`config.mk`:
```
export PLATFORM = asap7
export DESIGN_NAME = mips_imem_loader
export DESIGN_NICKNAME = d
export VERILOG_FILES = /design/src/rtl/mips_pipe_pkg.sv /design/src/rtl/mips_imem_loader.sv
export SDC_FILE = /design/constraint.sdc
export NUM_CORES = 1
export LEC_CHECK = 0
export BUFFER_PORTS_ARGS = -buffer_cell BUFx2_ASAP7_75t_R
export CAP_MARGIN = 30
export CORE_ASPECT_RATIO = 1.1
export CORE_MARGIN = 2.5
export CORE_UTILIZATION = 52
export CORNER = TC
export DETAILED_ROUTE_END_ITERATION = 8
export PLACE_DENSITY = 0.81
export SKIP_CTS_REPAIR_TIMING = 1
export SLEW_MARGIN = 20
export SYNTH_ARGS = -nofsm -noshare
export SYNTH_HDL_FRONTEND = slang
export SYNTH_SLANG_ARGS = --single-unit
export TNS_END_PERCENT = 20
```
`constraint.sdc`:
```
# times in ps, capacitances in fF
create_clock -name clock -period 256 [get_ports clock]
set_input_delay 0 -clock clock [delete_from_list [all_inputs] [get_ports clock]]
set_output_delay 0 -clock clock [all_outputs]
set_load 2 [all_outputs]
```
`src/rtl/mips_pipe_pkg.sv`:
```
// Shared constants for the mipspipe_mp3 pipeline: the NOP pad word and the
// instruction-memory loader state encoding.
package mips_pipe_pkg;

    // add $0,$0,$0
    localparam logic [31:0] NOP = 32'h00000020;

    typedef enum logic [1:0] {
        LOAD = 2'd0,
        FILL = 2'd1,
        DONE = 2'd2
    } loader_state_e;

endpackage

```
`src/rtl/mips_imem_loader.sv`:
```
// Streams a program into the instruction memory from word 0, pads the rest of
// the depth with NOPs, then raises run to release the pipeline.
module mips_imem_loader
    import mips_pipe_pkg::*;
#(
    parameter int ADDR_W = 6,
    parameter int WORD_W = 32
) (
    input  logic              clock,
    input  logic              reset,
    // valid/ready: a word transfers on every rising edge where in_valid and
    // in_ready are both high; in_ready depends only on state, never on in_valid.
    input  logic              in_valid,
    input  logic [WORD_W-1:0] in_word,
    input  logic              in_last,
    output logic              in_ready,
    input  logic              reload,
    output logic              mem_we,
    output logic [ADDR_W-1:0] mem_addr,
    output logic [WORD_W-1:0] mem_wdata,
    output logic [ADDR_W:0]   load_count,
    output logic              run,
    output logic              overflow,
    output logic [1:0]        dbg_state
);

    localparam int              DEPTH    = 1 << ADDR_W;
    localparam logic [ADDR_W:0] LAST_PTR = (ADDR_W + 1)'(DEPTH - 1);
    localparam logic [ADDR_W:0] PTR_ONE  = (ADDR_W + 1)'(1);
    localparam logic [WORD_W-1:0] PAD    = WORD_W'(NOP);

    loader_state_e     state_q;
    logic [ADDR_W:0]   wptr_q;
    logic [ADDR_W:0]   count_q;
    logic              mem_we_q;
    logic [ADDR_W-1:0] mem_addr_q;
    logic [WORD_W-1:0] mem_wdata_q;
    logic              run_q;
    logic              overflow_q;

    always_ff @(posedge clock or posedge reset) begin
        if (reset) begin
            state_q     <= LOAD;
            wptr_q      <= '0;
            count_q     <= '0;
            mem_we_q    <= 1'b0;
            mem_addr_q  <= '0;
            mem_wdata_q <= '0;
            run_q       <= 1'b0;
            overflow_q  <= 1'b0;
        end else begin
            case (state_q)
                LOAD: begin
                    if (in_valid) begin
                        mem_we_q    <= 1'b1;
                        mem_addr_q  <= wptr_q[ADDR_W-1:0];
                        mem_wdata_q <= in_word;
                        wptr_q      <= wptr_q + PTR_ONE;
                        count_q     <= count_q + PTR_ONE;
                        // A full image ends the load even without in_last.
                        if (wptr_q == LAST_PTR) begin
                            state_q <= DONE;
                        end else if (in_last) begin
                            state_q <= FILL;
                        end
                    end else begin
                        mem_we_q <= 1'b0;
                    end
                end
                FILL: begin
                    mem_we_q    <= 1'b1;
                    mem_addr_q  <= wptr_q[ADDR_W-1:0];
                    mem_wdata_q <= PAD;
                    wptr_q      <= wptr_q + PTR_ONE;
                    if (wptr_q == LAST_PTR) begin
                        state_q <= DONE;
                    end
                end
                DONE: begin
                    mem_we_q <= 1'b0;
                    if (reload) begin
                        state_q    <= LOAD;
                        wptr_q     <= '0;
                        count_q    <= '0;
                        run_q      <= 1'b0;
                        overflow_q <= 1'b0;
                    end else begin
                        run_q <= 1'b1;
                        if (in_valid) begin
                            overflow_q <= 1'b1;
                        end
                    end
                end
                default: begin
                    state_q  <= LOAD;
                    mem_we_q <= 1'b0;
                end
            endcase
        end
    end

    assign in_ready   = (state_q == LOAD);
    assign mem_we     = mem_we_q;
    assign mem_addr   = mem_addr_q;
    assign mem_wdata  = mem_wdata_q;
    assign load_count = count_q;
    assign run        = run_q;
    assign overflow   = overflow_q;
    assign dbg_state  = state_q;

endmodule

```
Word-level counts from Yosys, hierarchy flattened
Index checks and enable logic that the tools add are counted.
{"block": "totals", "elab_cells": 47, "inputBits": 37, "output_inout_bits": 51, "register_bits": 57}
{"block": "op_classes", "eq_ne": 7, "addsub": 2, "reduce_logical": 10, "n_mux": 20}
{"operator": "$pmux W32 S2", "n": 1}
{"operator": "$mux W32", "n": 1}
{"operator": "$mux W7", "n": 3}
{"operator": "$pmux W7 S3", "n": 1}
{"operator": "$add A7 B1 Y7 const B", "n": 2}
{"operator": "$pmux W7 S2", "n": 1}
{"operator": "$pmux W6 S2", "n": 1}
{"operator": "$mux W2", "n": 5}
{"operator": "$eq A7 B6 Y1 const B", "n": 1}
{"operator": "$mux W6", "n": 1}
{"operator": "$ne A2 B2 Y1 const B", "n": 3}
{"operator": "$pmux W2 S3", "n": 1}
{"operator": "$reduce_and A3 Y1", "n": 2}
{"operator": "$reduce_bool A2 Y1", "n": 3}
{"operator": "$mux W1", "n": 4}
{"operator": "$reduce_and A2 Y1", "n": 2}
{"operator": "$reduce_and A4 Y1", "n": 1}
{"operator": "$ne A3 B2 Y1 const B", "n": 1}
{"operator": "$reduce_bool A3 Y1", "n": 1}
{"operator": "$eq A2 B1 Y1 const B", "n": 1}
{"operator": "$eq A2 B2 Y1 const B", "n": 1}
{"operator": "$logic_not A2 Y1", "n": 1}
{"operator": "$pmux W1 S2", "n": 1}

Depth between registers and ports, before layout
Gate-level depths: netlist of the first run.
{"block": "depth", "ltp_word": 4, "ltp_mapped": 6, "mapped_depth_nobuf": 5}

Least setup slack after synthesis of the first run
No wires, ideal clock.
{"block": "synth_path", "path_kind": "register -> register", "start": "reg state_q[0], in the netlist dbg_state[0]", "end": "reg mem_addr_q[2], in the netlist mem_addr[2]", "path_stages_with_launch": 7, "path_slack_ps": 28.0, "t_arrival_ps": 209.2, "synth_period_minus_slack_ps": 228.0, "path_cell_list": "DFFASRHQNx1 > INVx3 > OAI21x1 > INVx2 > BUFx6f > NAND2x1 > OA21x2"}
{"block": "synth_via", "elab_chain_len": 3, "elab_cells_between_ends": 6, "classes_between": "2 x eq/ne; 1 x mux; 3 x reduce/logical"}
{"item": "from (decl)", "line_no": "mips_imem_loader.sv:32", "source": "loader_state_e state_q;"}
{"item": "from (signal assigned)", "line_no": "mips_imem_loader.sv:43", "source": "state_q <= LOAD;"}
{"item": "from (signal assigned)", "line_no": "mips_imem_loader.sv:62", "source": "state_q <= DONE;"}
{"item": "from (signal assigned)", "line_no": "mips_imem_loader.sv:64", "source": "state_q <= FILL;"}
{"item": "$eq A2 B1 Y1 / $logic_not A2 Y1 (equally long branches)", "line_no": "mips_imem_loader.sv:52", "source": "case (state_q)"}
{"item": "$reduce_bool A2 Y1 (no source line) / $ne A2 B2 Y1 (equally long branches)"}
{"item": "$reduce_and A2 Y1 (no source line)"}
{"item": "to (signal assigned)", "line_no": "mips_imem_loader.sv:56", "source": "mem_addr_q <= wptr_q[ADDR_W-1:0];"}
{"item": "to (signal assigned)", "line_no": "mips_imem_loader.sv:72", "source": "mem_addr_q <= wptr_q[ADDR_W-1:0];"}
{"item": "to (decl)", "line_no": "mips_imem_loader.sv:36", "source": "logic [ADDR_W-1:0] mem_addr_q;"}
Parallel ways exist; a longest one is shown, timed or not.
A chain may end at the register's enable or synchronous reset.

Final worst setup path of the first run
{"block": "layout_path", "start": "reg state_q[0], in the netlist dbg_state[0]", "end": "reg mem_wdata_q[21], in the netlist mem_wdata[21]"}
{"block": "layout_via", "elab_chain_len": 3, "elab_cells_between_ends": 6, "classes_between": "2 x eq/ne; 1 x mux; 3 x reduce/logical"}
{"item": "$eq A2 B1 Y1 / $logic_not A2 Y1 (equally long branches)", "line_no": "mips_imem_loader.sv:52"}
{"item": "$reduce_bool A2 Y1 (no source line) / $ne A2 B2 Y1 (equally long branches)"}
{"item": "$reduce_and A2 Y1 (no source line)"}
{"item": "to (signal assigned)", "line_no": "mips_imem_loader.sv:57", "source": "mem_wdata_q <= in_word;"}
{"item": "to (decl)", "line_no": "mips_imem_loader.sv:37", "source": "logic [WORD_W-1:0] mem_wdata_q;"}
Parallel ways exist; a longest one is shown, timed or not.

==> results.cfg, run 1 <==
[synthesis]
synth_seq_area_share_pct = 60.3
synthesis.area_sq_um = 35.9
syn_avg_cell_area_sq_um = 0.157
ys_types = 27
synthCells = 229
synth_warnings = 1
ys_ff_latch = 57

[global_route]
grt_max_degree = 37
grt_pass1_wl_um = 1340
gr-total-overflow = 0
grt_usage_pct = 5.93
first_global_vias = 2612

[cts]
h-tree-depth = 3
clk_pin_slew_worst_paths_ps = 30
clk-insertion-delay-late_ps = 61
clk_path_buf_depth = 2
cts_root_buf = BUFx2
cts-buffers-inserted = 9
clock_sinks = 57
cts_tree = done

[floorplanning]
chipWidth_um = 12.9
die_area_sq_um = 177
coreArea_sq_um = 65.5
die_h_um = 13.7
io_pins = 88
start_util_pct = 54.7
rows = 31

[timing]
fin_skew_ps = 5.07
drv_slew = 0
finalHoldViolCount = 5
setup_viol = 0
whs_ps = -5.76
fin_crit_sh_pct = 98.6
setup_tns_ps = 0
timing.fmax_mhz = 3960
tightest_slew_ps = 146
min_period_ps = 252
max-slew-margin-rel_pct = 54.2

[worst_setup_path]
path_class = flop to flop
end_kind = flop
critPathMaxFanout = 36
cp.required_ps = 303
start_kind = flop
rr_worst_depth = 5
arrival_ps = 299

[drt]
m3_length_um = 572
drtIter0Drc = 118
drc = 0
routed_wl_um = 1100
firstDrtPassIters = 4
ant_nets = 0
m4_length_um = 150
num_vias = 3364
viasPerCell = 6.14
wl_m2_um = 299
wl_per_cell_um = 2.01

[placement]
hpwl_um = 672
dpl_cell_area_sq_um = 46.2
portBuffers = 87
gp_congestion = 0.524

[hold_path]
holdCritPathClass = input pin to flop
worstHoldPathCells = 4

[finish]
fill_cells = 250
drive_gt1_share_pct = 49.8
final_area_sq_um = 55.7
area_delta_synth_final_pct = 55.3
nets = 518
utilization_pct = 85.0
antenna-diode-count = 0

[power_and_ir_drop]
totalPowerFinal_uw = 985
power_per_cell_area_nw_per_um2 = 17700
p_leak_nw = 40.8
peakVddDrop_v = 0.00534

[run_status]
violations = negative hold slack
status = finished with violations

[run]
drv_cap = 0
-- cell type report --
type | count | area (sq um) | share of cell area (%)
clock buffers | 14 | 1.62 | 2.91
flip-flops and latches | 57 | 21.6 | 38.8
clock inverters | 2 | 0.175 | 0.314
repair buffers | 199 | 14.8 | 26.7
multi-input cells | 98 | 10.5 | 18.9
inverters | 59 | 2.64 | 4.74
tie cells | 57 | 2.49 | 4.48
well taps | 62 | 1.81 | 3.25
-- Yosys cell counts --
cell type	count	area share [%]
DFFASRHQNx1	57	60
INVx1	57	7.0
AO32x1	31	10
BUFx2	10	2.0
AND3x1	9	2.2
AND2x2	8	2.0
AO21x1	7	1.7
OAI21x1	7	2.3
NAND2x1	6	1.5
OA21x2	6	1.7
OR3x1	6	1.5
OA211x2	5	1.6
BUFx3	3	0.73
AOI21x1	2	0.65
OR2x2	2	0.49
OR5x1	2	0.65
AO221x1	1	0.41
BUFx6f	1	0.41
INVx2	1	0.16
INVx3	1	0.20
NAND3x1	1	0.45
NOR2x1	1	0.24
OA22x2	1	0.41
OA33x2	1	0.41
TIEHIx1	1	0.12
XNOR2x1	1	0.49
XNOR2x2	1	0.45
-- routing by layer --
metal,vias to the layer above,part of all wire [%],track usage (%)
M7,-,0.27,0
M6,2,0,0
M5,2,6.7,3.46
M4,75,14,3.89
M3,326,52,11.3
M2,1742,27,10.7
M1,1217,-,-
-- cell usage in the layout (no fill, tap or decap) --
cell type	count
BUFx2	197
DFFASRHQNx1	57
TIEHIx1	57
INVx1	56
AO32x1	31
AND3x1	9
BUFx3	8
OAI21x1	7
AND2x2	7
AO21x1	7
OR3x1	6
OA21x2	6
NAND2x1	6
OA211x2	5
BUFx10	3
BUFx6f	3
INVx2	2
OR5x1	2
OR2x2	2
AOI21x1	2
INVx4	2
BUFx8	2
INVx3	1
AND2x4	1
OA33x2	1
NAND3x1	1
XNOR2x1	1
NOR2x1	1
XNOR2x2	1
AO221x1	1
OA22x2	1
-- power breakdown --
| part | switching [mW] | internal, mW | total, mW |
|---|---|---|---|
| logic | 0.220 | 0.209 | 0.429 |
| clock network | 0.0995 | 0.113 | 0.213 |
| registers | 0.0441 | 0.300 | 0.344 |
-- cells by family (layout without fill, tap and decap cells) --
family	Yosys count	in the layout	synth area share (%)
AND/OR/NAND/NOR	35	35	8.91
flip-flops	57	57	60.3
other	1	57	0.122
AO/OA/AOI/OAI	61	61	19.3
buffers and inverters	73	274	10.5
XOR/XNOR	2	2	0.935
-- final timing paths --
check / slack, ps / to / from
setup / recovery: 4 / mem_wdata[21]$_DFFE_PP0P_ / dbg_state[0]$_DFFE_PP0P_
hold / removal: -6 / mem_wdata[31]$_DFFE_PP0P_ / in_word[31]
setup reg to reg: 4 / mem_wdata[21]$_DFFE_PP0P_ / dbg_state[0]$_DFFE_PP0P_
hold reg to reg: 58 / mem_addr[0]$_DFFE_PP0P_ / mem_addr[0]$_DFFE_PP0P_
max in group asynchronous: 156 / mem_wdata[12]$_DFFE_PP0P_ / reset
min in group asynchronous: -0.4 / wptr_q[2]$_DFFE_PP0P_ / reset
-- flip-flops by register name, summed over array words and instances, names as in the netlist --
name and count:
dbg_state 2, load_count 7, mem_addr 6, mem_wdata 32, mem_we 1, overflow 1, run 1, wptr_q 7
-- through the flow --
stage | setup WS, ps | std cells
floorplan | 28.0 | 285
global placement | 20.5 | 429
detailed placement | 14.8 | 429
CTS | -12.4 | 445
global route | -0.463 | 548
finish | 3.50 | 548
-- worst max-delay path, stage by stage, from the launching register on --
cell and delay [ps]:
DFFASRHQNx1 89, INVx3 21, OAI21x1 27, BUFx6f 36, AO32x1 37, BUFx2 20
No activity file was read; power rests on OpenSTA's default activity.
==> run 2: changes to the inputs <==
- CELL_PAD_IN_SITES_DETAIL_PLACEMENT: not set -> 0
- CELL_PAD_IN_SITES_GLOBAL_PLACEMENT: not set -> 1
- CORE_UTILIZATION: 52 -> 41
- PLACE_DENSITY: 0.81 -> not set
- PLACE_DENSITY_LB_ADDON: not set -> 0.1
==> run 2 against run 1 <==
The run still ends with negative hold slack unresolved. Global-route usage fell by 0.79 points. Die area grew 16%. Via count shrank 4.9%. Non-clock buffer count increased by 2. Total power is 3.8% lower. Clock power shrank 19%. Worst hold slack worse by 9.7 ps. Sequential power is 1% lower. Core utilization decreased by 18 points. Cell count rose by 1.8%.
==> results.cfg, run 2 (same netlist as run 1, synthesis figures left out) <==
[worst_setup_path]
slowest_delay_ps = 76
r2r_start = wptr_q[3]$_DFFE_PP0P_
rr_worst_depth = 5
critPathTopFamily = simple AND/OR/NAND/NOR gates
arrival_ps = 291
end_kind = flop
cp.required_ps = 300
cp_slowest_cell = DFFASRHQNx1
worst-path-buf-inv = 2
start_kind = flop
cp.depth = 5
worstSetupStartpoint = wptr_q[3]$_DFFE_PP0P_
path_class = flop to flop
critPathMaxFanout = 4
path_cells = OR5x1, OR2x2, OA33x2, INVx1, BUFx2

[placement]
hpwl_um = 658
portBuffers = 87
gp_congestion = 0.528
dpl_cell_area_sq_um = 46.6

[floorplanning]
rows = 35
coreArea_sq_um = 83.7
io_pins = 88
chipWidth_um = 13.9
die_area_sq_um = 206
die_h_um = 14.8
start_util_pct = 42.8

[power_and_ir_drop]
switchingPower_uw = 360
p_leak_nw = 41.4
p_int_uw = 588
seq_power_share_pct = 35.8
peakVddDrop_v = 0.00439
power_per_cell_area_nw_per_um2 = 17000
totalPowerFinal_uw = 948
power_frac_clock_pct = 18.3
combPwrFrac_pct = 45.9
p_sw_share_pct = 38.0

[timing]
finalHoldViolCount = 4
tightest_slew_ps = 106
rsz0062_at_grt = false
drv_slew = 0
timing.fmax_mhz = 4060
min_period_ps = 246
fin_skew_ps = 5.21
setup_viol = 0
whs_ps = -15.4
max-slew-margin-rel_pct = 67.0
fin_crit_sh_pct = 96.3

[run_status]
violations = negative hold slack
status = finished with violations

[hold_path]
worstHoldPathCells = 3
min_from = in_valid
holdCritPathClass = input pin to flop

[drt]
wl_m2_um = 308
viasPerCell = 5.73
firstDrtPassIters = 4
m4_length_um = 127
drtIter0Drc = 61
num_vias = 3200
routed_wl_um = 965
m3_length_um = 442
drc = 0
ant_nets = 0
wl_per_cell_um = 1.73

[finish]
final_area_sq_um = 55.6
fill_cells = 454
largest_reg_flops = 32
layout_common_cells = 199 x BUFx2, 57 x DFFASRHQNx1, 57 x TIEHIx1
area_delta_synth_final_pct = 55.1
drive_gt1_share_pct = 50.0
final_common_cell = BUFx2
nets = 520
antenna-diode-count = 0

[global_route]
grt_usage_pct = 5.14
gr-total-overflow = 0
first_global_vias = 2477
grt_pass1_wl_um = 1320
grt_max_degree = 58

[cts]
cts-buffers-inserted = 9
h-tree-depth = 3
clock_sinks = 57
cts_root_buf = BUFx2
cts_tree = done
clk_pin_slew_worst_paths_ps = 30
clk-insertion-delay-late_ps = 61
clk_path_buf_depth = 2

[run]
drv_cap = 0
==> run 2: changes by cell type in the layout (fill, tap and decap cells not counted), sizes merged <==
cell  change
INV       +2
==> run 2: cell type report <==
class	instances	area [sq um]	share of cell area, %
clock buffers	12	1.08	1.94
clock inverters	4	0.321	0.577
inverters	59	2.64	4.74
multi-input cells	98	10.5	18.9
flip-flops and latches	57	21.6	38.8
well taps	70	2.04	3.67
tie cells	57	2.49	4.48
repair buffers	201	14.9	26.9
==> run 2: stage by stage <==
step	setup slack [ps]	hold WS, ps	utilization (%)	cells	TNS (ps)
floorplan	28.0	10.1	-	285	0
global placement	20.3	26.7	55.7	439	0
detailed placement	17.0	27.1	55.7	439	0
CTS	-16.5	-48.4	57.3	455	-16.5
global route	1.53	-20.1	66.5	558	0
finish	9.56	-15.4	66.5	558	0
==> run 2: path summary, 6_finish.rpt <==
| kind | end | slack (ps) |
|---|---|---|
| max in group asynchronous | load_count[3]$_DFFE_PP0P_ | 203 |
| min reg2reg | mem_addr[0]$_DFFE_PP0P_ | 56 |
| max reg2reg | dbg_state[1]$_DFFE_PP0P_ | 10 |
| max | dbg_state[1]$_DFFE_PP0P_ | 10 |
| min | load_count[0]$_DFFE_PP0P_ | -15 |
| min in group asynchronous | mem_wdata[18]$_DFFE_PP0P_ | 10 |
==> run 2: power by group through the flow <==
stage          registers, mW  clock network, mW  logic (mW)
6_report               0.339              0.173       0.436
5_1_grt                0.343              0.185       0.463
4_1_cts                0.340              0.176       0.398
3_5_place_dp           0.347                  0       0.397
3_3_place_gp           0.347                  0       0.395
2_1_floorplan          0.353                  0       0.280
==> run 2: layer usage <==
metal  up-vias  global-route usage (%)  part of all wire, %
M1        1222                       -                    -
M2        1705                    9.65                   32
M3         213                    9.22                   46
M4          60                    3.44                   13
M5           0                    3.24                  8.9
M6           0                       0                    0
M7           -                       0                    0
==> run 2: worst reg2reg max path, stage delays in order (launching register included) <==
cell and delay [ps]:
DFFASRHQNx1 76, OR5x1 56, OR2x2 34, OA33x2 38, INVx1 9, BUFx2 17
